==> config.mk <==
export PLATFORM = ihp-sg13g2
export DESIGN_NAME = uart_core_param
export DESIGN_NICKNAME = d
export VERILOG_FILES = /design/src/rtl/uart_pkg.sv /design/src/rtl/uart_core_param_baud_tick.sv /design/src/rtl/uart_core_param.sv
export SDC_FILE = /design/constraint.sdc
export NUM_CORES = 1
export LEC_CHECK = 0
export BUFFER_PORTS_ARGS = -buffer_cell sg13g2_buf_2
export CELL_PAD_IN_SITES_DETAIL_PLACEMENT = 2
export CELL_PAD_IN_SITES_GLOBAL_PLACEMENT = 2
export CORE_AREA = 18 18 126 129
export CTS_BUF_LIST = sg13g2_buf_4
export DETAILED_ROUTE_END_ITERATION = 12
export DIE_AREA = 0 0 144 147
export PLACE_DENSITY_LB_ADDON = 0.25
export SLEW_MARGIN = 20
export SYNTH_ARGS = -nofsm -noshare
export SYNTH_HDL_FRONTEND = slang
export SYNTH_SLANG_ARGS = --single-unit
==> constraint.sdc <==
create_clock -name clk -period 1.8 [get_ports clk]
set_clock_uncertainty 0.05 [all_clocks]
set_input_delay 0.45 -clock clk [delete_from_list [all_inputs] [get_ports clk]]
set_output_delay 0.45 -clock clk [all_outputs]
set_load 0.03 [all_outputs]
==> src/rtl/uart_pkg.sv <==
// UART shared types: parity selection, TX/RX FSM states,
// parameter legality check and the parity helper.
package uart_pkg;

  typedef enum logic [1:0] {
    PAR_NONE = 2'd0,
    PAR_EVEN = 2'd1,
    PAR_ODD  = 2'd2
  } parity_mode_e;

  typedef enum logic [2:0] {
    TX_IDLE,
    TX_START,
    TX_DATA,
    TX_PARITY,
    TX_STOP
  } tx_state_e;

  typedef enum logic [2:0] {
    RX_IDLE,
    RX_START,
    RX_DATA,
    RX_PARITY,
    RX_STOP
  } rx_state_e;

  function automatic bit params_ok(
    input int clk_div,
    input int os,
    input int dbits,
    input int pmode,
    input int sbits
  );
    return (clk_div >= 1) && (os >= 4) && (os % 2 == 0) &&
           (dbits >= 5) && (dbits <= 9) &&
           (pmode >= 0) && (pmode <= 2) &&
           ((sbits == 1) || (sbits == 2));
  endfunction

  // Payload is zero-extended to 9 bits; zeros do not change parity.
  function automatic logic parity_of(
    input logic [8:0]   d,
    input parity_mode_e m
  );
    logic p;
    p = 1'b0;
    if (m == PAR_EVEN) p = ^d;
    else if (m == PAR_ODD) p = ~^d;
    return p;
  endfunction

endpackage

==> src/rtl/uart_core_param_baud_tick.sv <==
// Oversample tick generator: one-cycle tick every CLK_DIV clocks,
// restartable so a bit period lines up with a frame start.
module uart_baud_tick #(
  parameter int CLK_DIV = 4
) (
  input  logic clk,
  input  logic reset,
  input  logic clear,
  output logic tick
);

  localparam int CW = (CLK_DIV > 1) ? $clog2(CLK_DIV) : 1;
  localparam logic [CW-1:0] LAST = CW'(CLK_DIV - 1);

  logic [CW-1:0] cnt;

  always_ff @(posedge clk or negedge reset) begin
    if (!reset) begin
      cnt <= '0;
    end else if (clear || (cnt == LAST)) begin
      cnt <= '0;
    end else begin
      cnt <= cnt + CW'(1);
    end
  end

  assign tick = (cnt == LAST) && !clear;

endmodule

==> src/rtl/uart_core_param.sv <==
// Full-duplex parametrised UART: TX serialiser, oversampling RX
// deserialiser with error flags, and an internal loopback mux.
module uart_core_param
  import uart_pkg::*;
#(
  parameter int CLK_DIV     = 4,
  parameter int OVERSAMPLE  = 16,
  parameter int DATA_BITS   = 8,
  parameter int PARITY_MODE = 0,
  parameter int STOP_BITS   = 1
) (
  input  logic                 clk,
  input  logic                 reset,
  input  logic                 loopback_en,
  input  logic [DATA_BITS-1:0] tx_data,
  input  logic                 tx_valid,
  output logic                 tx_ready,
  output logic                 tx,
  input  logic                 rx,
  output logic [DATA_BITS-1:0] rx_data,
  output logic                 rx_valid,
  input  logic                 rx_ready,
  output logic                 rx_parity_err,
  output logic                 rx_frame_err,
  output logic                 rx_overrun
);

  if (!params_ok(CLK_DIV, OVERSAMPLE, DATA_BITS,
                 PARITY_MODE, STOP_BITS)) begin : g_bad_params
    $error("uart_core_param: illegal parameter set");
  end

  localparam int OW = $clog2(OVERSAMPLE);
  localparam logic [OW-1:0] OS_LAST = OW'(OVERSAMPLE - 1);
  localparam logic [OW-1:0] OS_HALF = OW'(OVERSAMPLE / 2 - 1);
  localparam logic [3:0] DB_LAST = 4'(DATA_BITS - 1);
  localparam logic [3:0] SB_LAST = 4'(STOP_BITS - 1);
  localparam parity_mode_e PMODE = parity_mode_e'(PARITY_MODE);
  localparam bit PAR_EN = (PARITY_MODE != 0);

  // ---------------- TX ----------------
  tx_state_e            tx_state, tx_state_n;
  logic [DATA_BITS-1:0] tx_sh, tx_sh_n;
  logic                 tx_par, tx_par_n;
  logic [OW-1:0]        tx_os, tx_os_n;
  logic [3:0]           tx_bit, tx_bit_n;
  logic                 tx_clr, tx_tick, tx_end;

  uart_baud_tick #(.CLK_DIV(CLK_DIV)) u_tx_tick (
    .clk   (clk),
    .reset (reset),
    .clear (tx_clr),
    .tick  (tx_tick)
  );

  assign tx_ready = (tx_state == TX_IDLE);
  assign tx_end   = tx_tick && (tx_os == OS_LAST);

  always_comb begin
    tx_state_n = tx_state;
    tx_sh_n    = tx_sh;
    tx_par_n   = tx_par;
    tx_os_n    = tx_os;
    tx_bit_n   = tx_bit;
    tx_clr     = 1'b0;
    if (tx_tick) begin
      tx_os_n = (tx_os == OS_LAST) ? '0 : tx_os + OW'(1);
    end
    unique case (tx_state)
      TX_IDLE: begin
        if (tx_valid) begin
          tx_state_n = TX_START;
          tx_sh_n    = tx_data;
          tx_par_n   = parity_of(9'(tx_data), PMODE);
          tx_os_n    = '0;
          tx_bit_n   = '0;
          tx_clr     = 1'b1;
        end
      end
      TX_START: begin
        if (tx_end) tx_state_n = TX_DATA;
      end
      TX_DATA: begin
        if (tx_end) begin
          tx_sh_n = tx_sh >> 1;
          if (tx_bit == DB_LAST) begin
            tx_bit_n   = '0;
            tx_state_n = PAR_EN ? TX_PARITY : TX_STOP;
          end else begin
            tx_bit_n = tx_bit + 4'd1;
          end
        end
      end
      TX_PARITY: begin
        if (tx_end) tx_state_n = TX_STOP;
      end
      TX_STOP: begin
        if (tx_end) begin
          if (tx_bit == SB_LAST) tx_state_n = TX_IDLE;
          else tx_bit_n = tx_bit + 4'd1;
        end
      end
      default: tx_state_n = TX_IDLE;
    endcase
  end

  always_ff @(posedge clk or negedge reset) begin
    if (!reset) begin
      tx_state <= TX_IDLE;
      tx_sh    <= '0;
      tx_par   <= 1'b0;
      tx_os    <= '0;
      tx_bit   <= '0;
    end else begin
      tx_state <= tx_state_n;
      tx_sh    <= tx_sh_n;
      tx_par   <= tx_par_n;
      tx_os    <= tx_os_n;
      tx_bit   <= tx_bit_n;
    end
  end

  // Decoded from state so reset drives the line high immediately.
  always_comb begin
    tx = 1'b1;
    unique case (tx_state)
      TX_START:  tx = 1'b0;
      TX_DATA:   tx = tx_sh[0];
      TX_PARITY: tx = tx_par;
      default:   tx = 1'b1;
    endcase
  end

  // ---------------- RX ----------------
  logic rx_in, s1, s2, s3;

  assign rx_in = loopback_en ? tx : rx;

  // s3 only holds the previous synchronised level for edge detect.
  always_ff @(posedge clk or negedge reset) begin
    if (!reset) begin
      s1 <= 1'b1;
      s2 <= 1'b1;
      s3 <= 1'b1;
    end else begin
      s1 <= rx_in;
      s2 <= s1;
      s3 <= s2;
    end
  end

  rx_state_e            rx_state, rx_state_n;
  logic [DATA_BITS-1:0] rx_sh, rx_sh_n;
  logic                 rx_pbit, rx_pbit_n;
  logic [OW-1:0]        rx_os, rx_os_n;
  logic [3:0]           rx_bit, rx_bit_n;
  logic                 rx_clr, rx_tick, rx_mid, rx_end;
  logic                 rx_done;

  uart_baud_tick #(.CLK_DIV(CLK_DIV)) u_rx_tick (
    .clk   (clk),
    .reset (reset),
    .clear (rx_clr),
    .tick  (rx_tick)
  );

  assign rx_mid = rx_tick && (rx_os == OS_HALF);
  assign rx_end = rx_tick && (rx_os == OS_LAST);

  always_comb begin
    rx_state_n = rx_state;
    rx_sh_n    = rx_sh;
    rx_pbit_n  = rx_pbit;
    rx_os_n    = rx_os;
    rx_bit_n   = rx_bit;
    rx_clr     = 1'b0;
    rx_done    = 1'b0;
    if (rx_tick) begin
      rx_os_n = (rx_os == OS_LAST) ? '0 : rx_os + OW'(1);
    end
    unique case (rx_state)
      RX_IDLE: begin
        if (s3 && !s2) begin
          rx_state_n = RX_START;
          rx_os_n    = '0;
          rx_clr     = 1'b1;
        end
      end
      RX_START: begin
        if (rx_mid) begin
          rx_os_n    = '0;
          rx_bit_n   = '0;
          rx_state_n = s2 ? RX_IDLE : RX_DATA;
        end
      end
      RX_DATA: begin
        if (rx_end) begin
          rx_sh_n = {s2, rx_sh[DATA_BITS-1:1]};
          if (rx_bit == DB_LAST) begin
            rx_state_n = PAR_EN ? RX_PARITY : RX_STOP;
          end else begin
            rx_bit_n = rx_bit + 4'd1;
          end
        end
      end
      RX_PARITY: begin
        if (rx_end) begin
          rx_pbit_n  = s2;
          rx_state_n = RX_STOP;
        end
      end
      RX_STOP: begin
        if (rx_end) begin
          rx_done    = 1'b1;
          rx_state_n = RX_IDLE;
        end
      end
      default: rx_state_n = RX_IDLE;
    endcase
  end

  always_ff @(posedge clk or negedge reset) begin
    if (!reset) begin
      rx_state <= RX_IDLE;
      rx_sh    <= '0;
      rx_pbit  <= 1'b0;
      rx_os    <= '0;
      rx_bit   <= '0;
    end else begin
      rx_state <= rx_state_n;
      rx_sh    <= rx_sh_n;
      rx_pbit  <= rx_pbit_n;
      rx_os    <= rx_os_n;
      rx_bit   <= rx_bit_n;
    end
  end

  logic consume, load, frame_perr;

  assign consume    = rx_valid && rx_ready;
  assign load       = rx_done && (!rx_valid || rx_ready);
  assign frame_perr = PAR_EN &&
                      (rx_pbit != parity_of(9'(rx_sh), PMODE));

  // A completing frame takes priority over a same-cycle consume.
  always_ff @(posedge clk or negedge reset) begin
    if (!reset) begin
      rx_data       <= '0;
      rx_valid      <= 1'b0;
      rx_parity_err <= 1'b0;
      rx_frame_err  <= 1'b0;
      rx_overrun    <= 1'b0;
    end else if (load) begin
      rx_data       <= rx_sh;
      rx_valid      <= 1'b1;
      rx_parity_err <= frame_perr;
      rx_frame_err  <= !s2;
      rx_overrun    <= 1'b0;
    end else begin
      if (rx_done) rx_overrun <= 1'b1;
      if (consume) begin
        rx_valid      <= 1'b0;
        rx_parity_err <= 1'b0;
        rx_frame_err  <= 1'b0;
        rx_overrun    <= 1'b0;
      end
    end
  end

endmodule
==> results of run 1 <==
## placed cells by master (no fill, tap or decap)
cell type  count
dfrbpq_1      56
mux2_1        30
buf_2         27
nand2_1       21
nor2_1        20
o21ai_1       17
buf_1         17
inv_1         13
nand3_1       10
nand2b_1      10
buf_4          9
a21oi_1        6
nor3_1         6
and2_1         5
xnor2_1        5
xor2_1         5
nor2b_1        4
a21o_1         4
and4_1         3
and3_1         3
nand3b_1       3
nor4_1         3
a221oi_1       3
nand4_1        3
a22oi_1        2
nor3_2         1
or2_1          1
or3_1          1
tielo          1
## per-layer routing
metal / vias to the layer above / routed length (um) / global-route usage / share of wire
Metal4: 0 / 12 / 0 / 0.0015
Metal3: 6 / 3405 / 0.07750 / 0.43
Metal2: 835 / 4567 / 0.1469 / 0.57
Metal5: - / 0 / 0 / 0
Metal1: 976 / - / - / -
## layout make-up
class                   count  area share
multi-input cells         166      0.3581
flip-flops and latches     56      0.5303
clock buffers               9     0.02525
tie cells                   1    0.001403
repair buffers             44     0.07120
inverters                  13     0.01368
## report_power, final
| group | switching [W] | internal (W) |
|---|---|---|
| registers | 0.0000562 | 0.00177 |
| clock network | 0.000253 | 0.000185 |
| logic | 0.000110 | 0.0000914 |
| total | 0.000419 | 0.00204 |
## how the worst min path moves through the flow
| stage | depth (start not counted) | end | startpoint | slack [ps] |
|---|---|---|---|---|
| final | 0 | s2$_DFF_PN1_ | s1$_DFF_PN1_ | 150 |
| after global routing | 0 | s2$_DFF_PN1_ | s1$_DFF_PN1_ | 160 |
| after global placement | 0 | s2$_DFF_PN1_ | s1$_DFF_PN1_ | 140 |
| after floorplan | 0 | s2$_DFF_PN1_ | s1$_DFF_PN1_ | 130 |
| after CTS | 0 | s2$_DFF_PN1_ | s1$_DFF_PN1_ | 150 |
| after detailed placement | 0 | s2$_DFF_PN1_ | s1$_DFF_PN1_ | 140 |
## synth_stat cells (all sizes together), types with 4 or more instances
| master | instances |
|---|---|
| a21o | 4 |
| a21oi | 6 |
| and2 | 5 |
| buf | 11 |
| dfrbpq | 56 |
| inv | 13 |
| mux2 | 30 |
| nand2 | 21 |
| nand2b | 10 |
| nand3 | 10 |
| nor2 | 20 |
| nor2b | 4 |
| nor3 | 7 |
| o21ai | 17 |
| xnor2 | 5 |
| xor2 | 5 |
## sequential cells by signal (all words and copies together), names as in the netlist
signal / flops
rx_valid: 1
s1: 1
rx_state: 3
tx_sh: 8
rx_data: 8
rx_sh: 8
tx_state: 3
u_rx_tick.cnt: 2
tx_bit: 4
rx_frame_err: 1
rx_os: 4
s3: 1
u_tx_tick.cnt: 2
s2: 1
tx_os: 4
rx_bit: 4
rx_overrun: 1
## worst register-to-register path, stage delays in order (launching register included)
cell and delay (ps):
dfrbpq_1 240, and4_1 210, and3_1 230, inv_1 60, o21ai_1 110, buf_1 230, mux2_1 210
## per-stage QoR
step / std cells / utilization / cell area, sq um
detailed placement: 280 / 0.4278 / 5042
CTS: 289 / 0.4389 / 5173
floorplan: 247 / - / 4781
finish: 289 / 0.4389 / 5173
global placement: 280 / 0.4278 / 5042
global route: 289 / 0.4389 / 5173
## kinds of logic after synthesis
kind of cell | after synthesis
AO/OA/AOI/OAI | 32
XOR/XNOR | 10
buffers and inverters | 24
flip-flops | 56
multiplexers | 30
other | 1
AND/OR/NAND/NOR | 94
==> results by group, run 1 <==
Run status
  • Status: finished, final reports clean

Final layout
  • Ratio of cells with drive above 1 in the final layout: 0.1280
  • Area Overhead vs Synth: 8.197%
  • ANT cells: 0
  • NumNets Final: about 310
  • Fillers: between 700 and 800
  • Multi-input logic area: about 1900 sq um
  • Register area: between 2000 and 3000 sq um

Routing
  • WL/cell: 27.63 um
  • Vias/cell: ~6.3
  • DRT Pass-1 Iters: 4
  • Post-route DRC: 0
  • Vias: between 1500 and 2000
  • DRT Wirelength: approximately 8000 um
  • Post-route ant nets: 0
  • Initial DRC Count: 91

Synthesis
  • Yosys reg bits: 56
  • Top_reg_cell synth: dfrbpq_1
  • Yosys top cell area share: 0.5738
  • YS warnings: 1
  • Syn Area/Cell: around 19 sq um
  • Synth unique cells: 30
  • Main combinational cell family by area after synthesis: simple AND/OR/NAND/NOR gates
  • Compound-Gate Fraction of Synth Area: 0.06792
  • Xor and xnor fraction of the mapped netlist area: 0.03036
  • Synth Cell Area: approximately 4800 sq um
  • Mux contribution to synthesized area: 0.1139
  • Simple-Gate Fraction of Synth Area: 0.1753
  • Post-synth net total: between 200 and 300
  • Largest area contributor in the netlist: dfrbpq_1
  • Synth area leaders: dfrbpq_1 (57%), mux2_1 (11%), o21ai_1 (3.2%)
  • Post-synthesis sequential area ratio: 0.5738
  • Gate Count Post-Synth: approximately 250

Clock network
  • Worst-path clk slew: 50 ps
  • Setup bufs post-CTS: 0
  • CTS Hold Buffers Added: 0
  • H-tree lvl count: 3
  • Clk buf depth: 2
  • Skew-Pair Late Insertion Delay: approximately 230 ps
  • CTS resizes: 0
  • Clock Sinks: 56
  • CTS tree: done
  • Root Buffer: buf_4
  • TritonCTS buffer count: 9

Global route
  • Initial antenna violation count: 0
  • GRT overflow: 0
  • Largest net degree at the start of global routing: 9
  • Vias in the first global route: between 1500 and 2000
  • Gr usage total: 0.05367
  • Global-route wire length before repair: 12940 um

Floorplan
  • # IOs: 28
  • Die X-Extent: 144 um
  • Starting Density: 0.4056
  • Core area: 11790 sq um
  • Row cnt: 29
  • # Taps: 0
  • Vert. Die Dim: between 100 and 150 um
  • Die area: 21170 sq um

STA
  • Worst slew margin: 0.8761
  • Final Max Slew Viols: 0
  • Final hold vios: 0
  • WHS: between 100 and 150 ps
  • RSZ-0062 raised after global routing: no
  • Setup ws final: approximately 340 ps
  • Max-fanout violation count: 0
  • Worst-margin pin slew: slightly above 300 ps
  • Setup_tns: 0 ps
  • Final period utilization: 0.8117
  • # setup viols final: 0
  • Crit path time final: 1461 ps
  • Achievable Freq: about 680 MHz

Power
  • Peak VDD IR: about 6800 uV
  • Total Power: 0.002464 W
  • Power per cell area: 476.4 nW/um^2
  • Leakage power: between 400 and 500 nW

Worst setup path
  • Crit path launch: tx_state[1]$_DFFE_PN0P_
  • FF-to-FF path depth: 6
  • Setup crit end: tx
  • Critical-path cell list: buf_1, nor2b_1, o21ai_1, buf_2
  • Worst EP required: about 1300 ps
  • CP arrival: around 960 ps
  • Startpoint types: register
  • RR Startpoint: u_tx_tick.cnt[0]$_DFF_PN0_
  • Worst path bufs/invs: 2
  • Critical Path Fanout Max: 6
  • CP max-delay cell: dfrbpq_1
  • Reg2reg end: tx_sh[3]$_DFFE_PN0P_
  • Worst path depth: 4
  • Cell family with most CP delay: buffers and inverters
  • Crit path capture type: primary output
  • Setup slack, reg-to-reg: 340 ps
  • Critical path class: register to primary output
  • Max incr delay on CP: 250 ps

Job
  • Max-cap violations: 0

Hold path
  • Hold Path Class: register to register

Placement
  • Pre-CTS setup slack: around 340 ps
  • GP Congestion: roughly 0.51
  • Post-DP HPWL: 6080 um
  • Port Buffers: 26
Note: power is estimated with default switching activity, not from simulation.
==> run 2, diff against run 1 <==
--- a/config.mk
+++ b/config.mk
@@ -5,13 +5,14 @@
 export SDC_FILE = /design/constraint.sdc
 export NUM_CORES = 1
 export LEC_CHECK = 0
+export ABC_AREA = 1
 export BUFFER_PORTS_ARGS = -buffer_cell sg13g2_buf_2
 export CELL_PAD_IN_SITES_DETAIL_PLACEMENT = 2
 export CELL_PAD_IN_SITES_GLOBAL_PLACEMENT = 2
-export CORE_AREA = 18 18 126 129
+export CORE_AREA = 18 18 138 141
 export CTS_BUF_LIST = sg13g2_buf_4
 export DETAILED_ROUTE_END_ITERATION = 12
-export DIE_AREA = 0 0 144 147
+export DIE_AREA = 0 0 156 159
 export PLACE_DENSITY_LB_ADDON = 0.25
 export SLEW_MARGIN = 20
 export SYNTH_ARGS = -nofsm -noshare
==> constraint.sdc (replaced) <==
create_clock -name clk -period 1.2 [get_ports clk]
set_clock_uncertainty 0.05 [all_clocks]
set_input_delay 0.3 -clock clk [delete_from_list [all_inputs] [get_ports clk]]
set_output_delay 0.3 -clock clk [all_outputs]
set_load 0.03 [all_outputs]
==> results by group, run 2 <==
Final layout
  • Area Overhead vs Synth: 26.90%
  • ANT cells: 0 (unchanged)
  • NumNets Final: 458 (+50%)
  • Commonest non-fill, non-tap cell in the layout: buf_1
  • Commonest cells after routing, fill and taps aside: buf_1 (69), nand2_1 (59), inv_1 (55), dfrbpq_1 (48), o21ai_1 (31)
  • Design Area, Final: 6189 sq um (+20%)
  • Ratio of cells with drive above 1 in the final layout: 0.2472 (+0.1192)
  • Largest registers: rx_data x8, rx_sh x8, tx_sh x8
  • Fillers: 995 (+32%)

Synthesis
  • Most frequent cell after synthesis: nand2_1
  • Yosys top cell area share: 0.5625 (-0.01132)
  • Synth area leaders: dfrbpq_1 (56%), nand2_1 (12%), o21ai_1 (5.8%)
  • Synth Cell Area: 4877 sq um (+2.0%)
  • Largest area contributor in the netlist: dfrbpq_1
  • Syn Area/Cell: 14.96 sq um (-23%)
  • Synth unique cells: 23 (-23%)
  • Top_reg_cell synth: dfrbpq_1
  • Gate Count Post-Synth: 326 (+32%)
  • Yosys reg bits: 56 (unchanged)
  • Post-synth top cells: nand2_1 (80), dfrbpq_1 (56), inv_1 (48)
  • YS warnings: 1 (unchanged)
  • Post-synthesis sequential area ratio: 0.5625 (-0.01132)
  • Post-synth net total: 340 (+30%)

Clock network
  • Clock Sinks: 56 (unchanged)
  • Worst-path clk slew: 60 ps (about the same)
  • Clk buf depth: 2 (unchanged)
  • H-tree lvl count: 3 (unchanged)
  • Root Buffer: buf_4
  • CTS tree: done
  • TritonCTS buffer count: 9 (unchanged)
  • CTS Hold Buffers Added: 0 (unchanged)
  • Skew-Pair Late Insertion Delay: 240 ps (about the same)

Routing
  • Vias/cell: 5.425 (-14%)
  • Post-route ant nets: 0 (unchanged)
  • Post-route DRC: 0 (unchanged)
  • WL/cell: 22.48 um (-19%)
  • DRT Pass-1 Iters: 4 (unchanged)
  • DRT Wirelength: 10090 um (+26%)
  • Initial DRC Count: 99 (+8.8%)
  • Vias: 2436 (+34%)

Power
  • Leakage power: 533.6 nW (+24%)
  • Peak VDD IR: 13030 uV (+90%)
  • Power per cell area: 975.4 nW/um^2 (+100%)
  • Total Power: 0.006036 W (+140%)

Floorplan
  • # Taps: 0 (unchanged)
  • # IOs: 28 (unchanged)
  • Die X-Extent: 156 um (+8.3%)
  • Core area: 14460 sq um (+23%)
  • Vert. Die Dim: 159 um (+8.2%)
  • Row cnt: 32 (+10%)
  • Starting Density: 0.3373 (-0.06828)
  • Die area: 24800 sq um (+17%)

Placement
  • Post-DP HPWL: 7322 um (+20%)
  • GP Congestion: 0.4879 (-3.9%)
  • Port Buffers: 26 (unchanged)
  • Placed cell area: 5590 sq um (+11%)

Worst setup path
  • RR Startpoint: u_tx_tick.cnt[1]$_DFF_PN0_
  • Startpoint types: register
  • Crit path launch: u_tx_tick.cnt[1]$_DFF_PN0_
  • Critical Path Fanout Max: 8 (+2)
  • Reg2reg end: tx_sh[6]$_DFFE_PN0P_
  • CP arrival: 1380 ps (+420 ps)
  • Critical path class: register to register
  • Crit path capture type: register
  • Worst EP required: 1260 ps (-40 ps)
  • Setup slack, reg-to-reg: -110 ps (-450 ps)
  • FF-to-FF path depth: 10 (+4)

Hold path
  • Hold Crit Start: s1$_DFF_PN1_
  • Hold Path Class: register to register
  • Hold depth: 0 (unchanged)
  • Hold path endpoint: s2$_DFF_PN1_

STA
  • WHS: 141.6 ps (-7.175 ps)
  • Max-fanout violation count: 0 (unchanged)
  • Achievable Freq: between 700 and 800 MHz
  • # setup viols final: 40 (+40)
  • Worst-margin pin slew: 235.9 ps (-74.82 ps)
  • RSZ-0062 raised after global routing: yes
  • Worst slew margin: 0.9059 (+0.02984)
  • Setup ws final: -113.7 ps (-452.6 ps)
  • Final hold vios: 0 (unchanged)
  • Crit path time final: about 1300 ps
  • Final Max Slew Viols: 0 (unchanged)
  • Final period utilization: 1.095

Run status
  • Status: finished, violations left
  • Violated checks: setup timing

Global route
  • GRT Metal2 Usage: 0.1525 (+0.005575)
  • GRT overflow: 0 (unchanged)
  • Global-route wire length before repair: 16500 um (+27%)
  • Gr usage total: 0.05655 (+0.002875)
  • Vias in the first global route: 2706 (+38%)
  • Metal3 usage: 0.08105 (+0.003555)
  • Grt Metal4 use: 0 (unchanged)
  • Initial antenna violation count: 0 (unchanged)
  • Busiest grt layer: Metal2
  • Largest net degree at the start of global routing: 9 (unchanged)

Job
  • Max-cap violations: 0 (unchanged)
## run 2: what timing repair did
| item | in CTS | in global routing |
|---|---|---|
| pin swaps | 7 | 22 |
| setup buffers | 21 | 11 |
| resized for setup | 21 | 34 |
| endpoints found under the setup margin | 31 | 44 |
## run 2: worst max path at each step
stage | depth (start not counted) | end
CTS | 10 | rx_data[1]$_DFFE_PN0P_
global route | 10 | tx_sh[3]$_DFFE_PN0P_
finish | 10 | tx_sh[6]$_DFFE_PN0P_
floorplan | 9 | tx_state[2]$_DFFE_PN0P_
global placement | 9 | tx_bit[3]$_DFFE_PN0P_
detailed placement | 9 | tx_bit[0]$_DFFE_PN0P_
## run 2: cell type report
type | instances | area [sq um] | area share
clock inverters | 7 | 38.10 | 0.006157
multi-input cells | 213 | 1921 | 0.3105
tie cells | 1 | 7.258 | 0.001173
flip-flops and latches | 56 | 2758 | 0.4456
inverters | 50 | 275.8 | 0.04456
repair buffers | 113 | 1058 | 0.1709
clock buffers | 9 | 130.6 | 0.02111
## run 2: metal layers
metal   up-vias  wire length, um
Metal1     1319                -
Metal3       10             3930
Metal5        -                0
Metal4        0               22
Metal2     1107             6140
## run 2: per-stage QoR
stage                 util  worst slack, ps  instances  TNS, ps
global route        0.4281           -221.6        449    -6686
finish              0.4281           -113.7        449    -2470
floorplan                -           -9.816        326   -112.6
global placement    0.3867           -22.50        406   -127.1
CTS                 0.4148           -39.92        443   -361.8
detailed placement  0.3867           -103.1        406   -947.3
## run 2: worst max-delay path: stages, from the launching register on
cell and delay [ps]:
dfrbpq_2 200, nand2_2 60, nor2_2 90, nand3_1 160, nor3_2 200, buf_1 120
nand2b_1 70, nand2_2 60, buf_8 100, nand2_2 40, o21ai_1 40
## run 2: report_power, final
part	switching, W	total (W)	internal (W)
Combinational	0.00113	0.00196	0.000830
Sequential	0.000164	0.00335	0.00319
Clock	0.000424	0.000720	0.000296
## run 2: cell families (layout without fill, tap and decap cells)
group,after synthesis,count (layout),synth area share
AND/OR/NAND/NOR,165,165,0.2746
buffers and inverters,56,179,0.07106
flip-flops,56,56,0.5625
other,1,1,0.001488
AO/OA/AOI/OAI,47,47,0.08743
XOR/XNOR,1,1,0.002976
==> run 3, diff against run 2 <==
--- a/config.mk
+++ b/config.mk
@@ -5,15 +5,14 @@
 export SDC_FILE = /design/constraint.sdc
 export NUM_CORES = 1
 export LEC_CHECK = 0
-export ABC_AREA = 1
 export BUFFER_PORTS_ARGS = -buffer_cell sg13g2_buf_2
 export CELL_PAD_IN_SITES_DETAIL_PLACEMENT = 2
 export CELL_PAD_IN_SITES_GLOBAL_PLACEMENT = 2
-export CORE_AREA = 18 18 138 141
+export CORE_AREA = 18 18 132 135
 export CTS_BUF_LIST = sg13g2_buf_4
 export DETAILED_ROUTE_END_ITERATION = 12
-export DIE_AREA = 0 0 156 159
-export PLACE_DENSITY_LB_ADDON = 0.25
+export DIE_AREA = 0 0 150 153
+export PLACE_DENSITY_LB_ADDON = 0.1
 export SLEW_MARGIN = 20
 export SYNTH_ARGS = -nofsm -noshare
 export SYNTH_HDL_FRONTEND = slang
==> results by group, run 3 (synthesized netlist as in run 1, its figures left out) <==
Run status
  • Status: finished, final reports clean

Clock network
  • CTS tree: done
  • Clock Sinks: 56 (unchanged)
  • Root Buffer: buf_4
  • CTS Hold Buffers Added: 0 (unchanged)
  • H-tree lvl count: 3 (unchanged)
  • Clk buf depth: 2 (unchanged)
  • Worst-path clk slew: 50 ps (about the same)
  • TritonCTS buffer count: 9 (unchanged)
  • Skew-Pair Late Insertion Delay: 240 ps (about the same)

Worst setup path
  • Startpoint types: register
  • Setup crit end: tx
  • CP dominant cell by count: buf_2
  • FF-to-FF path depth: 6 (-4)
  • Setup slack, reg-to-reg: 20 ps (+130 ps)
  • Critical path class: register to primary output
  • Max incr delay on CP: 190 ps (about the same)
  • CP arrival: 850 ps (-530 ps)
  • Crit path launch: tx_state[1]$_DFFE_PN0P_
  • Critical-path cell list: buf_2, nor2b_1, o21ai_1, buf_2
  • Critical Path Fanout Max: 2 (-6)
  • Reg2reg end: rx_data[0]$_DFFE_PN0P_
  • Worst EP required: 850 ps (-410 ps)
  • Crit path capture type: primary output
  • RR Startpoint: rx_os[1]$_DFF_PN0_
  • CP max-delay cell: dfrbpq_2

Floorplan
  • Vert. Die Dim: 153 um (-3.8%)
  • # IOs: 28 (unchanged)
  • Die X-Extent: 150 um (-3.8%)
  • # Taps: 0 (unchanged)
  • Core area: 12900 sq um (-11%)
  • Starting Density: 0.3706 (+0.03326)
  • Row cnt: 30 (-6.3%)
  • Die area: 22950 sq um (-7.5%)

Job
  • Max-cap violations: 0 (unchanged)

Final layout
  • NumNets Final: 339 (-26%)
  • Largest registers: rx_data x8, rx_sh x8, tx_sh x8
  • Fillers: 850 (-15%)
  • Ratio of cells with drive above 1 in the final layout: 0.2043 (-0.04288)
  • Area Overhead vs Synth: 16.51%
  • Commonest cells after routing, fill and taps aside: dfrbpq_1 (52), buf_1 (36), buf_2 (35), mux2_1 (30)
  • Register area: 2751 sq um (-0.26%)
  • Multi-input logic area: 1892 sq um (-1.5%)
  • ANT cells: 0 (unchanged)
  • Commonest non-fill, non-tap cell in the layout: dfrbpq_1

Routing
  • WL/cell: 25.44 um (+13%)
  • Post-route DRC: 0 (unchanged)
  • DRT Wirelength: 8217 um (-19%)
  • Initial DRC Count: 84 (-15%)
  • DRT Pass-1 Iters: 4 (unchanged)
  • Vias/cell: 5.938 (+9.4%)
  • Detail Route Metal3 WL: 3610 um (-8.1%)
  • Metal4 wire length: 23 um (+4.5%)
  • Metal2 WL: 4583 um (-25%)
  • Vias: 1918 (-21%)
  • Post-route ant nets: 0 (unchanged)

STA
  • RSZ-0062 raised after global routing: yes
  • WHS: 151.3 ps (+9.685 ps)
  • Worst-margin pin slew: 222.9 ps (-12.99 ps)
  • # setup viols final: 0 (-100%)
  • Max-fanout violation count: 0 (unchanged)
  • Setup ws final: 2.564 ps (+116.3 ps)
  • Setup_tns: 0 ps (+2470 ps)
  • Achievable Freq: 835.1 MHz (+9.7%)
  • Final Max Slew Viols: 0 (unchanged)
  • Crit path time final: 1197 ps (-116.3 ps)
  • Final hold vios: 0 (unchanged)
  • Worst slew margin: 0.9111 (+0.005182)
  • Final period utilization: 0.9979 (-0.09692)

Global route
  • Initial antenna violation count: 0 (unchanged)
  • Global-route wire length before repair: 13490 um (-18%)
  • Gr usage total: 0.05106 (-0.005487)
  • Largest net degree at the start of global routing: 9 (unchanged)
  • Vias in the first global route: 2200 (-19%)
  • GRT overflow: 0 (unchanged)

Power
  • Sequential power share: 0.722 (+0.167)
  • Clk pwr share: 0.178 (+0.059)
  • Leakage power: 476.7 nW (-11%)
  • P_int: 0.003097 W (-28%)
  • Power per cell area: 672.4 nW/um^2 (-31%)
  • Net Switching: 0.0006477 W (-62%)
  • Peak VDD IR: 5811 uV (-55%)
  • Gate power share: 0.101 (-0.224)
  • Switching Fraction: 0.1729 (-0.1124)
  • Total Power: 0.003745 W (-38%)

Placement
  • Port Buffers: 26 (unchanged)
  • Pre-CTS setup slack: -5.816 ps (+97.31 ps)
  • GP Congestion: 0.4835 (-0.90%)
  • Post-DP HPWL: 6301 um (-14%)

Hold path
  • Hold Path Class: primary input to register
-- run 3: changes by cell type in the layout (fill, tap and decap cells not counted), sizes merged, moves of 4 or more --
| cell | change |
|---|---|
| nand2 | -66 |
| inv | -44 |
| and2 | +4 |
| a21o | +4 |
| nor3 | -6 |
| buf | -35 |
| xnor2 | +4 |
| mux2 | +30 |
| nand2b | +4 |
| nor2 | -12 |
| o21ai | -14 |
| xor2 | +5 |
| nand3 | -10 |
| a21oi | -10 |
-- run 3: power by group through the flow --
stage	Combinational, W	Clock (W)	Sequential, W
after global placement	0.000369	0	0.00273
after global routing	0.000432	0.000773	0.00271
after CTS	0.000381	0.000703	0.00270
after floorplan	0.000211	0	0.00275
final	0.000377	0.000666	0.00270
after detailed placement	0.000377	0	0.00274
-- run 3: worst max-delay path, delay by kind of cell (launching register included) --
family,cells,cell delay (ps)
compound gates,1,130
buf+inv,2,230
flops,1,190
simple gates,1,70
-- run 3: final cells by class --
cell class / count / share of cell area
flip-flops and latches: 56 / 0.4938
inverters: 13 / 0.01303
repair buffers: 78 / 0.1287
multi-input cells: 166 / 0.3397
tie cells: 1 / 0.001303
clock buffers: 9 / 0.02345
-- run 3: layer usage --
metal   share of wire  track usage  vias up
Metal5              0            0        -
Metal4         0.0028            0        0
Metal3           0.44      0.08307       10
Metal2           0.56       0.1249      866
Metal1              -            -     1042
-- run 3: how the worst min path moves through the flow --
stage / startpoint / end / slack (ps) / cells past startpoint
CTS: loopback_en / s1$_DFF_PN1_ / 140 / 2
global placement: s1$_DFF_PN1_ / s2$_DFF_PN1_ / 150 / 0
finish: loopback_en / s1$_DFF_PN1_ / 150 / 2
global route: loopback_en / s1$_DFF_PN1_ / 120 / 2
floorplan: s1$_DFF_PN1_ / s2$_DFF_PN1_ / 130 / 0
detailed placement: s1$_DFF_PN1_ / s2$_DFF_PN1_ / 150 / 0
-- run 3: stage by stage --
step | cell area [sq um] | util | instances
after floorplan | 4790 | - | 247
after CTS | 5463 | 0.4235 | 317
after global placement | 5298 | 0.4107 | 305
after global routing | 5570 | 0.4318 | 323
final | 5570 | 0.4318 | 323
after detailed placement | 5298 | 0.4107 | 305
-- run 3: what timing repair did --
action | CTS | global route
pin swaps | 2 | 6
setup buffers | 3 | 6
resized for setup | 6 | 15
endpoints found under the setup margin | 13 | 32
cloned | 0 | 0
